<file path="src/rtl/level_trigger_pkg.sv">
// Shared types and the per-word lane qualification used by the level trigger.
// The qualifier takes its geometry as arguments, so one function serves any lane layout.
package level_trigger_pkg;

    typedef enum logic [1:0] {ARM, ACTIVE, HOLDOFF} state_t;

    localparam int MAX_LANES    = 32;
    localparam int MAX_SAMPLE_W = 32;
    localparam int MAX_DATA_W   = MAX_LANES * MAX_SAMPLE_W;

    // Strict compare on each of the first `lanes` samples, then AND (all_lanes) or OR across them.
    function automatic logic lane_qualify(
        input logic [MAX_DATA_W-1:0]   samples,
        input logic [MAX_SAMPLE_W-1:0] threshold,
        input logic                    above,
        input logic                    all_lanes,
        input int                      lanes,
        input int                      sample_w
    );
        logic                    any_hit;
        logic                    all_hit;
        logic                    lane_hit;
        logic [MAX_SAMPLE_W-1:0] mask;
        logic [MAX_SAMPLE_W-1:0] s;
        any_hit = 1'b0;
        all_hit = 1'b1;
        mask    = (sample_w >= MAX_SAMPLE_W) ? '1
                : MAX_SAMPLE_W'((64'(1) << sample_w) - 64'(1));
        for (int k = 0; k < MAX_LANES; k++) begin
            s        = MAX_SAMPLE_W'(samples >> (k * sample_w)) & mask;
            lane_hit = above ? (s > threshold) : (s < threshold);
            if (k < lanes) begin
                any_hit = any_hit | lane_hit;
                all_hit = all_hit & lane_hit;
            end
        end
        return all_lanes ? all_hit : any_hit;
    endfunction

endpackage

</file>
<file path="src/rtl/consec_counter.sv">
// Saturating counter of consecutive qualifying valid words; done flags the completing word.
// The count clears itself on completion, on a non-qualifying word, or on clr.
module consec_counter #(
    parameter int CNT_W = 32
) (
    input  logic             clk,
    input  logic             reset,
    input  logic             clr,
    input  logic             valid,
    input  logic             hit,
    input  logic [CNT_W-1:0] target,
    output logic             done,
    output logic [CNT_W-1:0] count
);

    logic [CNT_W-1:0] count_q, count_d;
    logic [CNT_W-1:0] target_eff;
    logic [CNT_W:0]   count_inc;

    // NOTE: every always_comb output gets a default first, so no path can infer a latch.
    always_comb begin
        target_eff = (target == '0) ? CNT_W'(1) : target;
        count_inc  = {1'b0, count_q} + (CNT_W+1)'(1);
        done       = valid && hit && !clr && (count_inc >= {1'b0, target_eff});
        count_d    = count_q;
        if (clr) begin
            count_d = '0;
        end else if (valid) begin
            if (!hit || done) begin
                count_d = '0;
            end else if (!count_inc[CNT_W]) begin
                count_d = count_inc[CNT_W-1:0];
            end
        end
    end

    // NOTE: sequential state uses non-blocking assignments so all flops update together.
    always_ff @(posedge clk) begin
        if (reset) begin
            count_q <= '0;
        end else begin
            count_q <= count_d;
        end
    end

    assign count = count_q;

endmodule

</file>
<file path="src/rtl/level_trigger.sv">
// Multi-lane ADC level trigger: ARM -> ACTIVE -> HOLDOFF with registered sync, edge pulses
// and a wrapping event counter.
module level_trigger
    import level_trigger_pkg::*;
#(
    parameter int SAMPLE_W = 16,
    parameter int LANES    = 2,
    parameter int CNT_W    = 32
) (
    input  logic                      clk,
    input  logic                      reset,
    input  logic                      enable,
    input  logic [LANES*SAMPLE_W-1:0] adc_data,
    input  logic                      adc_data_valid,
    input  logic [SAMPLE_W-1:0]       start_threshold,
    input  logic [SAMPLE_W-1:0]       stop_threshold,
    input  logic [CNT_W-1:0]          start_samples_number,
    input  logic [CNT_W-1:0]          stop_samples_number,
    input  logic [CNT_W-1:0]          holdoff_words,
    input  logic                      polarity,
    input  logic                      all_lanes,
    output logic                      sync,
    output logic                      sync_start,
    output logic                      sync_stop,
    output logic [CNT_W-1:0]          event_count
);

    state_t           state_q, state_d;
    logic [CNT_W-1:0] hcnt_q, hcnt_d;
    logic [CNT_W-1:0] event_count_q, event_count_d;
    logic             sync_q, sync_d;
    logic             sync_start_q, sync_start_d;
    logic             sync_stop_q, sync_stop_d;
    logic             start_hit, stop_hit;
    logic             cnt_clr, cnt_hit, cnt_done;
    logic [CNT_W-1:0] cnt_target;

    // One counter serves both phases; it is held clear while disabled or in holdoff.
    always_comb begin
        start_hit  = lane_qualify(MAX_DATA_W'(adc_data), MAX_SAMPLE_W'(start_threshold),
                                  polarity, all_lanes, LANES, SAMPLE_W);
        stop_hit   = lane_qualify(MAX_DATA_W'(adc_data), MAX_SAMPLE_W'(stop_threshold),
                                  !polarity, all_lanes, LANES, SAMPLE_W);
        cnt_clr    = !enable || (state_q == HOLDOFF);
        cnt_hit    = (state_q == ARM) ? start_hit : stop_hit;
        cnt_target = (state_q == ARM) ? start_samples_number : stop_samples_number;
    end

    consec_counter #(
        .CNT_W (CNT_W)
    ) u_qcnt (
        .clk    (clk),
        .reset  (reset),
        .clr    (cnt_clr),
        .valid  (adc_data_valid),
        .hit    (cnt_hit),
        .target (cnt_target),
        .done   (cnt_done),
        .count  ()
    );

    always_comb begin
        state_d       = state_q;
        hcnt_d        = hcnt_q;
        event_count_d = event_count_q;
        sync_start_d  = 1'b0;
        sync_stop_d   = 1'b0;
        if (!enable) begin
            state_d = ARM;
            hcnt_d  = '0;
        end else begin
            unique case (state_q)
                ARM: begin
                    if (cnt_done) begin
                        state_d       = ACTIVE;
                        sync_start_d  = 1'b1;
                        event_count_d = event_count_q + CNT_W'(1);
                    end
                end
                ACTIVE: begin
                    if (cnt_done) begin
                        state_d     = HOLDOFF;
                        hcnt_d      = holdoff_words;
                        sync_stop_d = 1'b1;
                    end
                end
                HOLDOFF: begin
                    if (hcnt_q == '0) begin
                        state_d = ARM;
                    end else if (adc_data_valid) begin
                        hcnt_d = hcnt_q - CNT_W'(1);
                        if (hcnt_q == CNT_W'(1)) state_d = ARM;
                    end
                end
                default: state_d = ARM;
            endcase
        end
        sync_d = (state_d == ACTIVE);
    end

    always_ff @(posedge clk) begin
        if (reset) begin
            state_q       <= ARM;
            hcnt_q        <= '0;
            event_count_q <= '0;
            sync_q        <= 1'b0;
            sync_start_q  <= 1'b0;
            sync_stop_q   <= 1'b0;
        end else begin
            state_q       <= state_d;
            hcnt_q        <= hcnt_d;
            event_count_q <= event_count_d;
            sync_q        <= sync_d;
            sync_start_q  <= sync_start_d;
            sync_stop_q   <= sync_stop_d;
        end
    end

    assign sync        = sync_q;
    assign sync_start  = sync_start_q;
    assign sync_stop   = sync_stop_q;
    assign event_count = event_count_q;

endmodule

</file>
<file path="config.mk">
export PLATFORM = ihp-sg13g2
export DESIGN_NAME = level_trigger
export DESIGN_NICKNAME = d
export VERILOG_FILES = /design/src/rtl/level_trigger_pkg.sv /design/src/rtl/consec_counter.sv /design/src/rtl/level_trigger.sv
export SDC_FILE = /design/constraint.sdc
export NUM_CORES = 1
export LEC_CHECK = 0
export ABC_AREA = 1
export BUFFER_PORTS_ARGS = -buffer_cell sg13g2_buf_4
export CAP_MARGIN = 40
export CORE_AREA = 18 18 228 168
export DETAILED_ROUTE_END_ITERATION = 16
export DIE_AREA = 0 0 246 186
export HOLD_SLACK_MARGIN = 0.06
export PLACE_DENSITY = 0.77
export SYNTH_ARGS = -nofsm -noshare
export SYNTH_HDL_FRONTEND = slang
export SYNTH_SLANG_ARGS = --single-unit
</file>
<file path="constraint.sdc">
create_clock -name clk -period 8.34 [get_ports clk]
set_clock_uncertainty 0.05 [all_clocks]
set_input_delay 1.668 -clock clk [delete_from_list [all_inputs] [get_ports clk]]
set_output_delay 1.668 -clock clk [all_outputs]
set_load 0.02 [all_outputs]
</file>
==> results of run 1 <==
layer usage:
layer | GRT usage (%) | vias to the layer above | part of all wire (%)
Metal2 | 27.3 | 4165 | 51
Metal1 | - | 5170 | -
Metal3 | 17.9 | 241 | 45
Metal5 | 0 | - | 0.066
Metal4 | 0.118 | 4 | 3.6
worst paths after layout:
path / from / endpoint / slack (ns) / depth (start not counted)
max: stop_samples_number[19] / u_qcnt.count[12] / 3.72 / 37
min: event_count[29] / event_count[29] / 0.25 / 2
max reg2reg: u_qcnt.count[0] / u_qcnt.count[12] / 3.98 / 32
min reg2reg: event_count[29] / event_count[29] / 0.25 / 2
sequential cells by signal, indices dropped and copies added, names as in the netlist:
| signal | flops |
|---|---|
| u_qcnt.count | 32 |
| state_q | 1 |
| sync_stop | 1 |
| sync | 1 |
| hcnt_q | 32 |
| sync_start | 1 |
| event_count | 32 |
kinds of logic after synthesis:
kind of cell / count (synthesis) / synth area share (%)
flops: 100 / 29.9
simple gates: 777 / 41.2
xor+xnor: 30 / 2.66
other cells: 1 / 0.0444
buf+inv: 249 / 11.3
compound gates: 249 / 14.9
synth_stat cells (18+ instances only):
cell type / n
buf_1: 24
nor4_1: 18
dfrbpq_1: 100
nand3_1: 65
nor3_1: 72
a22oi_1: 21
a21oi_1: 92
nor2_2: 38
nor2b_1: 45
o21ai_1: 110
nand2b_1: 47
nor2_1: 179
xnor2_1: 23
a21oi_2: 18
nand2_2: 52
nand2_1: 194
inv_1: 197
stage by stage:
step	power (W)	instances	hold WS, ns	instance area, um^2	utilization (%)
3_3_place_gp	0.000824	1714	0.246	19700	63.6
2_1_floorplan	0.000762	1505	0.258	17100	-
6_report	0.00127	1743	0.255	20500	66.2
5_1_grt	0.00131	1743	0.274	20500	66.2
3_5_place_dp	0.000827	1714	0.247	19700	63.6
4_1_cts	0.00128	1743	0.258	20500	66.2
power by group through the flow:
stage	combinational, W	clock [W]	sequential, W
floorplan	0.0000984	0	0.000663
global placement	0.000160	0	0.000664
detailed placement	0.000163	0	0.000664
CTS	0.000164	0.000454	0.000658
global route	0.000183	0.000471	0.000658
finish	0.000166	0.000444	0.000658
cell type report:
type | instances | area (um^2) | area share [%]
multi-input combinational | 1056 | 9610 | 46.9
sequential | 100 | 4900 | 23.9
timing repair buffer | 258 | 3320 | 16.2
inverter | 200 | 1100 | 5.40
clock buffer | 17 | 749 | 3.66
tie | 100 | 726 | 3.54
clock inverter | 12 | 65.3 | 0.319
critical path, delay by kind of cell:
kind                   cells  cell delay, ns
buffers and inverters      4            0.78
AND/OR/NAND/NOR           33            2.30
==> summary.md, run 1 <==
| Metric | Value |
|---|---|
| Status | finished, violations left |
| Failing checks | max-fanout violations |
| Most frequent CP cell | nand2_1 |
| GRT Total Usage | 11.0% |
| Hold buffer count at CTS | 0 |
| Cts repair resizes | 0 |
| Primary FF master, synth | dfrbpq_1 |
| WL Metal3 | 17000 um |
| Fill count | 1734 |
| Syn-to-layout area delta | 25.2% |
| WL Metal2 | 19500 um |
| Io pins | 201 |
| PD cells | 61.9 mW/mm^2 |
| Latest clock arrival within the worst-skew pair | 0.30 ns |
| DR vias/cell | 5.50 |
| Worst slew margin | 84.7% |
| Area share of the largest cell type after synthesis | 29.9% |
| Post-CTS setup buffer count | 0 |
| Pre-CTS setup slack | 3.46 ns |
| Largest net degree at the start of global routing | 17 |
| Net Sw Frac | 19.2% |
| Critical path class | in2reg |
| CTS Sinks | 100 |
| Fin. max-slew vios | 0 |
| Synth Area per Inst | 11.6 um^2 |
| Tapcell Cnt | 0 |
| Diode count | 0 |
| Full die area | 0.0458 mm^2 |
| Max incr delay on CP | 0.32 ns |
| 1st-pass router iterations | 5 |
| Clock period minus worst slack | 4.62 ns |
| Net Switching | 0.000243 W |
| Comb power frac | 13.1% |
| Htree depth | 4 |
| Metal4 Wirelength | 1380 um |
| Crit-path max FO | 8 |
| Synth Register Bits | 100 |
| Final GP Congestion | 0.515 |
| Core area | 0.0309 mm^2 |
| Most common cell after layout, fill and taps aside | inv_1 |
| Vias in the first global route | 9702 |
| Leakage Power | 759 nW |
| Port Buffers | 200 |
| VDD IR max | 3.54 mV |
| CTS tree | built |
| Worst Path Required | 8.47 ns |
| Setup WS post-layout | 3.72 ns |
| Share of cells above drive strength 1 | 19.7% |
| Final setup fails | 0 |
| Post-DRT Antenna Nets | 0 |
| DRC viols | 0 |
| Slowest CP cell | nand3_1 |
| Clock power frac | 35.0% |
| Root Driver | buf_8 |
| Worst-Margin Slew | 0.385 ns |
| Clock Tree Buf Depth | 2 |
| Maxcap violations | 0 |
| Upper clock frequency limit | 216 MHz |
| Synth area leaders | dfrbpq_1, nand2_1, nor2_1 |
| Synth cell types | 35 |
| Pint | 0.00102 W |
| Via count | 9580 |
| Total grt overflow | 0 |
| Post-layout nets | 1899 |
| Worst hold path class | reg2reg |
| Chip Width | 246 um |
| Post-DR wirelength/cell | 21.8 um |
| Initial antenna violation count | 0 |
| Arrival @ worst endpoint | 4.75 ns |
| Clk pin slew, worst setup/hold paths | 0.03 ns |
| Initial core utilization | 52.9% |
| Yosys warns | 1 |
| Hpwl dp | 32000 um |
| First-pass GRT wire length | 60600 um |
| Post-synthesis sequential area ratio | 29.9% |
| Most frequent cells in the layout | inv_1, buf_4, nand2_1 |
| Chip height | 186 um |
| WL final | 37900 um |
| Hold Violations, Final | 0 |
| Largest area contributor in the netlist | dfrbpq_1 |
| Post-route setup TNS | 0 ns |
| Crit start category | primary input |
| Max-fanout violation count | 1 |
| Setup crit end kind | flip-flop |
| RSZ-0062 raised after global routing | no |
| Cell row count | 39 |
| Synth Instances | 1406 |
| Flop pwr share | 51.9% |
| Final period utilization | 55.4% |
| Iter 0 DRT Violations | 492 |
| Num CTS Buffers | 17 |
| Netlist Area Pre-Place | 0.0164 mm^2 |
Note: power is estimated with default switching activity, not from simulation.
==> run 2: changes to the inputs <==
--- a/config.mk
+++ b/config.mk
@@ -5,14 +5,14 @@
 export SDC_FILE = /design/constraint.sdc
 export NUM_CORES = 1
 export LEC_CHECK = 0
-export ABC_AREA = 1
+export ABC_AREA = 0
 export BUFFER_PORTS_ARGS = -buffer_cell sg13g2_buf_4
 export CAP_MARGIN = 40
-export CORE_AREA = 18 18 228 168
+export CORE_AREA = 18 18 251 185
 export DETAILED_ROUTE_END_ITERATION = 16
-export DIE_AREA = 0 0 246 186
+export DIE_AREA = 0 0 269 203
 export HOLD_SLACK_MARGIN = 0.06
-export PLACE_DENSITY = 0.77
+export PLACE_DENSITY = 0.75
 export SYNTH_ARGS = -nofsm -noshare
 export SYNTH_HDL_FRONTEND = slang
 export SYNTH_SLANG_ARGS = --single-unit
==> constraint.sdc (replaced) <==
create_clock -name clk -period 4.5 [get_ports clk]
set_clock_uncertainty 0.05 [all_clocks]
set_input_delay 0.9 -clock clk [delete_from_list [all_inputs] [get_ports clk]]
set_output_delay 0.9 -clock clk [all_outputs]
set_load 0.02 [all_outputs]
==> summary.md, run 2 <==
| Metric | Value |
|---|---|
| Status | finished, violations left |
| Failing checks | max-fanout violations |
| Max-fanout violation count | 1 |
| Final setup fails | 0 |
| Clk pin slew, worst setup/hold paths | 0.03 ns |
| Root Driver | buf_8 |
| Compound-gate portion of the synthesized area | 16.9% |
| Simple-Gate Fraction of Synth Area | 34.9% |
| Post-DR wirelength/cell | 26.1 um |
| Net Switching | 0.000473 W |
| Hold Violations, Final | 0 |
| Sequential cell area | 0.00490 mm^2 |
| Diode count | 0 |
| Clock Tree Buf Depth | 2 |
| Xor/xnor share of the synthesized area | 3.58% |
| Critical path class | reg2reg |
| Most frequent cells in the layout | buf_4, nand2_1, inv_1 |
| Synth Area per Inst | 12.4 um^2 |
| Final period utilization | 82.0% |
| PD cells | 102 mW/mm^2 |
| Crit start category | flip-flop |
| Synth area leaders | dfrbpq_1, mux2_1, nand2_1 |
| WL final | 48500 um |
| Power Total | 0.00237 W |
| Max incr delay on CP | 0.52 ns |
| Cell row count | 43 |
| RSZ-0062 raised after global routing | no |
| Area share of the largest cell type after synthesis | 24.2% |
| Leakage Power | 1020 nW |
| Most common cell after layout, fill and taps aside | buf_4 |
| Htree depth | 4 |
| Clock power frac | 35.3% |
| Cell count after placement | 1829 |
| WL Metal3 | 22800 um |
| Cts repair resizes | 0 |
| GRT Total Usage | 11.4% |
| DRC viols | 0 |
| Port Buffers | 200 |
| Synth Register Bits | 100 |
| Commonest cells in the netlist | nand2_1, buf_1, nor2_1 |
| WL Metal2 | 23500 um |
| CTS Sinks | 100 |
| Setup crit end kind | flip-flop |
| Hpwl dp | 40300 um |
| Synth Instances | 1636 |
| Net Sw Frac | 20.0% |
| Finished Layout Cells | 1858 |
| Initial core utilization | 53.7% |
| Final Util | 61.7% |
| Multiplexer share of the synthesized area | 6.89% |
| Netlist Area Pre-Place | 0.0203 mm^2 |
| Upper clock frequency limit | 271 MHz |
| DR vias/cell | 6.37 |
| Worst slew margin | 78.1% |
| Post-route setup TNS | 0 ns |
| Via count | 11.8k |
| Post-synthesis sequential area ratio | 24.2% |
| Chip height | 203 um |
| Primary FF master, synth | dfrbpq_1 |
| Largest net degree at the start of global routing | 17 |
| Synth cell types | 37 |
| Final GP Congestion | 0.575 |
| Fin. max-slew vios | 0 |
| Largest family of logic cells by synthesized area | simple AND/OR/NAND/NOR gates |
| Hold buffer count at CTS | 0 |
| Chip Width | 269 um |
| Maxcap violations | 0 |
| Initial antenna violation count | 0 |
| Iter 0 DRT Violations | 778 |
| Total grt overflow | 0 |
| Pint | 0.00189 W |
| Post-CTS setup buffer count | 0 |
| Multi-input combinational cell area | 0.0126 mm^2 |
| Slowest CP cell | a221oi_1 |
| Largest area contributor in the netlist | dfrbpq_1 |
| Latest clock arrival within the worst-skew pair | 0.30 ns |
| Worst Path Required | 4.62 ns |
| Comb power frac | 13.9% |
| Num CTS Buffers | 17 |
| Worst hold path class | reg2reg |
| Flop pwr share | 50.8% |
| Syn-to-layout area delta | 15.0% |
| Top-count cell post-synth | nand2_1 |
| Post-DRT Antenna Nets | 0 |
| Yosys warns | 1 |
| Tapcell Cnt | 0 |
| CTS tree | built |
| Fill count | 2107 |
| Core area | 0.0378 mm^2 |
| Clock period minus worst slack | 3.69 ns |
| Vias in the first global route | 11.7k |
| Post-layout nets | 2014 |
| Io pins | 201 |
| First-pass GRT wire length | 75800 um |
| Worst path cell trace | nand4_1 > nor4_2 > nand3_1 > nor2_1 > a21oi_1 > or4_1 > o21ai_1 > nand3_1 > a221oi_1 > buf_2 > buf_1 > a21o_1 > a21oi_1 |
| Full die area | 0.0546 mm^2 |
| Crit-path max FO | 8 |
| 1st-pass router iterations | 5 |
| Worst-Margin Slew | 0.548 ns |
| Share of cells above drive strength 1 | 13.0% |
| Arrival @ worst endpoint | 3.81 ns |
| VDD IR max | 2.89 mV |
| Metal4 Wirelength | 2160 um |
## run 2: cell types whose count changed after synthesis, moves of 51 or more
cell	previous run	this run
nand2_1	194	141
nor2_1	179	119
mux2_1	0	77
inv_1	197	111
nand2_2	52	1
buf_1	24	136
## run 2: cells by family (layout without fill, tap and decap cells)
kind of cell | count (synthesis) | in the layout
AND/OR/NAND/NOR | 762 | 762
AO/OA/AOI/OAI | 328 | 328
buffers and inverters | 318 | 441
flip-flops | 100 | 100
multiplexers | 77 | 77
XOR/XNOR | 50 | 50
other | 1 | 100
## run 2: area by class of cell
cell class              instances  area share, %
clock buffers                  17           3.22
clock inverters                12          0.280
inverters                     111           2.59
multi-input cells            1217           54.1
flip-flops and latches        100           21.0
tie cells                     100           3.11
repair buffers                301           15.6
## run 2: power groups by stage
stage	Combinational, W	Clock, W	Sequential, W
finish	0.000329	0.000835	0.00120
global route	0.000360	0.000878	0.00120
CTS	0.000323	0.000849	0.00120
detailed placement	0.000321	0	0.00122
global placement	0.000314	0	0.00122
floorplan	0.000216	0	0.00121
## run 2: layer usage
metal / track usage (%) / vias to the layer above / part of all wire, %
Metal3: 19.4 / 411 / 47
Metal5: 0 / - / 0.14
Metal1: - / 6025 / -
Metal4: 0.236 / 12 / 4.4
Metal2: 26.8 / 5380 / 48
## run 2: worst paths after layout
kind	startpoint	cells past startpoint	slack [ns]	to
min reg2reg	hcnt_q[16]	2	0.28	hcnt_q[16]
min	hcnt_q[16]	2	0.28	hcnt_q[16]
max reg2reg	u_qcnt.count[1]	13	0.81	hcnt_q[28]
max	u_qcnt.count[1]	13	0.81	hcnt_q[28]
## run 2: critical path: cells and delay by family (launching register included)
| kind | cells | cell delay (ns) |
|---|---|---|
| compound gates | 5 | 1.11 |
| buf+inv | 2 | 0.42 |
| flops | 1 | 0.26 |
| simple gates | 6 | 1.72 |
## run 2: per-stage QoR
step                setup slack (ns)  hold slack, ns  cell area, um^2
floorplan                       1.53           0.229            21000
global placement               0.776           0.245            22500
detailed placement             0.757           0.266            22500
CTS                            0.904           0.283            23300
global route                   0.543           0.316            23300
finish                         0.810           0.281            23300
==> run 3: changes to the inputs <==
--- a/config.mk
+++ b/config.mk
@@ -5,14 +5,14 @@
 export SDC_FILE = /design/constraint.sdc
 export NUM_CORES = 1
 export LEC_CHECK = 0
-export ABC_AREA = 0
+export ABC_AREA = 1
 export BUFFER_PORTS_ARGS = -buffer_cell sg13g2_buf_4
 export CAP_MARGIN = 40
-export CORE_AREA = 18 18 251 185
+export CORE_AREA = 18 18 232 171
 export DETAILED_ROUTE_END_ITERATION = 16
-export DIE_AREA = 0 0 269 203
+export DIE_AREA = 0 0 250 189
 export HOLD_SLACK_MARGIN = 0.06
-export PLACE_DENSITY = 0.75
+export PLACE_DENSITY = 0.78
 export SYNTH_ARGS = -nofsm -noshare
 export SYNTH_HDL_FRONTEND = slang
 export SYNTH_SLANG_ARGS = --single-unit
==> constraint.sdc (replaced) <==
create_clock -name clk -period 3.3 [get_ports clk]
set_clock_uncertainty 0.05 [all_clocks]
set_input_delay 0.66 -clock clk [delete_from_list [all_inputs] [get_ports clk]]
set_output_delay 0.66 -clock clk [all_outputs]
set_load 0.02 [all_outputs]
==> summary.md, run 3 (synthesis results as in run 1) <==
| Metric | Value |
|---|---|
| Status | finished, violations left |
| Failing checks | max-fanout violations |
| Max-fanout violation count | 1 |
| Most common cell after layout, fill and taps aside | buf_4 |
| Tapcell Cnt | 0 |
| Most frequent cells in the layout | buf_4, inv_1, nand2_1 |
| Multi-input combinational cell area | 0.00977 mm^2 |
| CTS Sinks | 100 |
| Cell count after placement | 1741 |
| Finished Layout Cells | 1805 |
| RSZ-0062 raised after global routing | yes |
| Hpwl dp | 32600 um |
| Initial core utilization | 50.7% |
| WL final | 39400 um |
| Hold Violations, Final | 0 |
| Upper clock frequency limit | 317 MHz |
| Crit start category | flip-flop |
| Clock power frac | 35.1% |
| Vias in the first global route | 9764 |
| Share of cells above drive strength 1 | 22.8% |
| Fill count | 1758 |
| Worst-Margin Slew | 0.346 ns |
| Worst hold path class | reg2reg |
| Total grt overflow | 0 |
| Final Util | 66.1% |
| VDD IR max | 5.42 mV |
| Post-DRT Antenna Nets | 0 |
| Hold buffer count at CTS | 0 |
| Syn-to-layout area delta | 30.6% |
| Initial antenna violation count | 0 |
| Clock period minus worst slack | 3.15 ns |
| Worst slew margin | 86.2% |
| Most frequent CP cell | nand2_2 |
| Sequential cell area | 0.00490 mm^2 |
| Final period utilization | 95.6% |
| Cell row count | 40 |
| Setup crit end kind | flip-flop |
| Net Switching | 0.000635 W |
| Arrival @ worst endpoint | 3.27 ns |
| Io pins | 201 |
| DR vias/cell | 5.50 |
| Flop pwr share | 51.4% |
| DRC viols | 0 |
| Via count | 9923 |
| Num CTS Buffers | 17 |
| Net Sw Frac | 19.6% |
| Latest clock arrival within the worst-skew pair | 0.30 ns |
| Full die area | 0.0473 mm^2 |
| Critical path class | reg2reg |
| First-pass GRT wire length | 61200 um |
| Crit-path max FO | 6 |
| Power Total | 0.00324 W |
| Pint | 0.00260 W |
| Final GP Congestion | 0.511 |
| PD cells | 152 mW/mm^2 |
| Post-DR wirelength/cell | 21.8 um |
| Core area | 0.0323 mm^2 |
| Comb power frac | 13.6% |
| Largest net degree at the start of global routing | 17 |
| Final setup fails | 0 |
| Chip Width | 250 um |
| 1st-pass router iterations | 5 |
| Root Driver | buf_8 |
| Clk pin slew, worst setup/hold paths | 0.03 ns |
| Maxcap violations | 0 |
| Iter 0 DRT Violations | 519 |
| Post-layout nets | 1961 |
| Diode count | 0 |
| Max incr delay on CP | 0.19 ns |
| Fin. max-slew vios | 0 |
| Clock Tree Buf Depth | 2 |
| CTS tree | built |
| GRT Total Usage | 10.8% |
| Chip height | 189 um |
| Leakage Power | 809 nW |
| Worst Path Required | 3.42 ns |
| Port Buffers | 200 |
| Htree depth | 4 |
| Slowest CP cell | dfrbpq_2 |
## run 3: cell types whose count changed in the layout (fill, tap and decap cells not counted), sizes merged, moves of 35 or more
cell | before | now
mux2 | 77 | 0
inv | 123 | 212
nand2 | 142 | 246
nor2 | 120 | 217
nor4 | 53 | 18
a21o | 45 | 3
## run 3: final timing paths
path                            depth (start not counted)  slack, ns       startpoint               to
worst max register to register                         29       0.15  u_qcnt.count[1]  event_count[25]
worst min-delay path                                    2       0.26   event_count[9]   event_count[9]
worst min register to register                          2       0.26   event_count[9]   event_count[9]
worst max-delay path                                   29       0.15  u_qcnt.count[1]  event_count[25]
## run 3: routing by layer
metal / vias up / track usage, % / routed length [um]
Metal1: 5291 / - / -
Metal2: 4413 / 26.5 / 20900
Metal3: 211 / 17.5 / 17100
Metal4: 8 / 0.0549 / 1330
Metal5: - / 0 / 65
## run 3: area by class of cell
class / count / share of cell area (%)
repair buffers: 320 / 18.9
multi-input cells: 1056 / 45.7
flip-flops and latches: 100 / 23.0
clock inverters: 12 / 0.306
clock buffers: 17 / 3.51
tie cells: 100 / 3.40
inverters: 200 / 5.18
## run 3: power by group through the flow
stage	clock, W	combinational, W	sequential [W]
6_report	0.00113	0.000439	0.00166
5_1_grt	0.00120	0.000484	0.00166
4_1_cts	0.00115	0.000425	0.00166
3_5_place_dp	0	0.000423	0.00168
3_3_place_gp	0	0.000415	0.00168
2_1_floorplan	0	0.000248	0.00168
## run 3: through the flow
step | hold WS (ns) | setup WS (ns) | cell area [um^2] | TNS (ns)
after CTS | 0.264 | 0.0357 | 20900 | 0
after global routing | 0.281 | -0.0541 | 21400 | -1.19
final | 0.265 | 0.147 | 21400 | 0
after floorplan | 0.258 | 0.494 | 17100 | 0
after detailed placement | 0.256 | -0.202 | 20000 | -2.06
after global placement | 0.240 | 0.0425 | 20000 | 0
## run 3: repair_timing
item                       4_1_cts  5_1_grt
pin swaps                        2       27
resized for setup                3       45
hold endpoints to repair         0        0
setup buffers                    3       34
setup endpoints to repair       60       93
## run 3: worst max-delay path, delay by kind of cell, from the launching register on
family / cells / cell delay [ns]
AOI/OAI and AO/OA: 1 / 0.07
DFF: 1 / 0.19
and+or+nand+nor: 24 / 2.35
buffers and inverters: 4 / 0.38
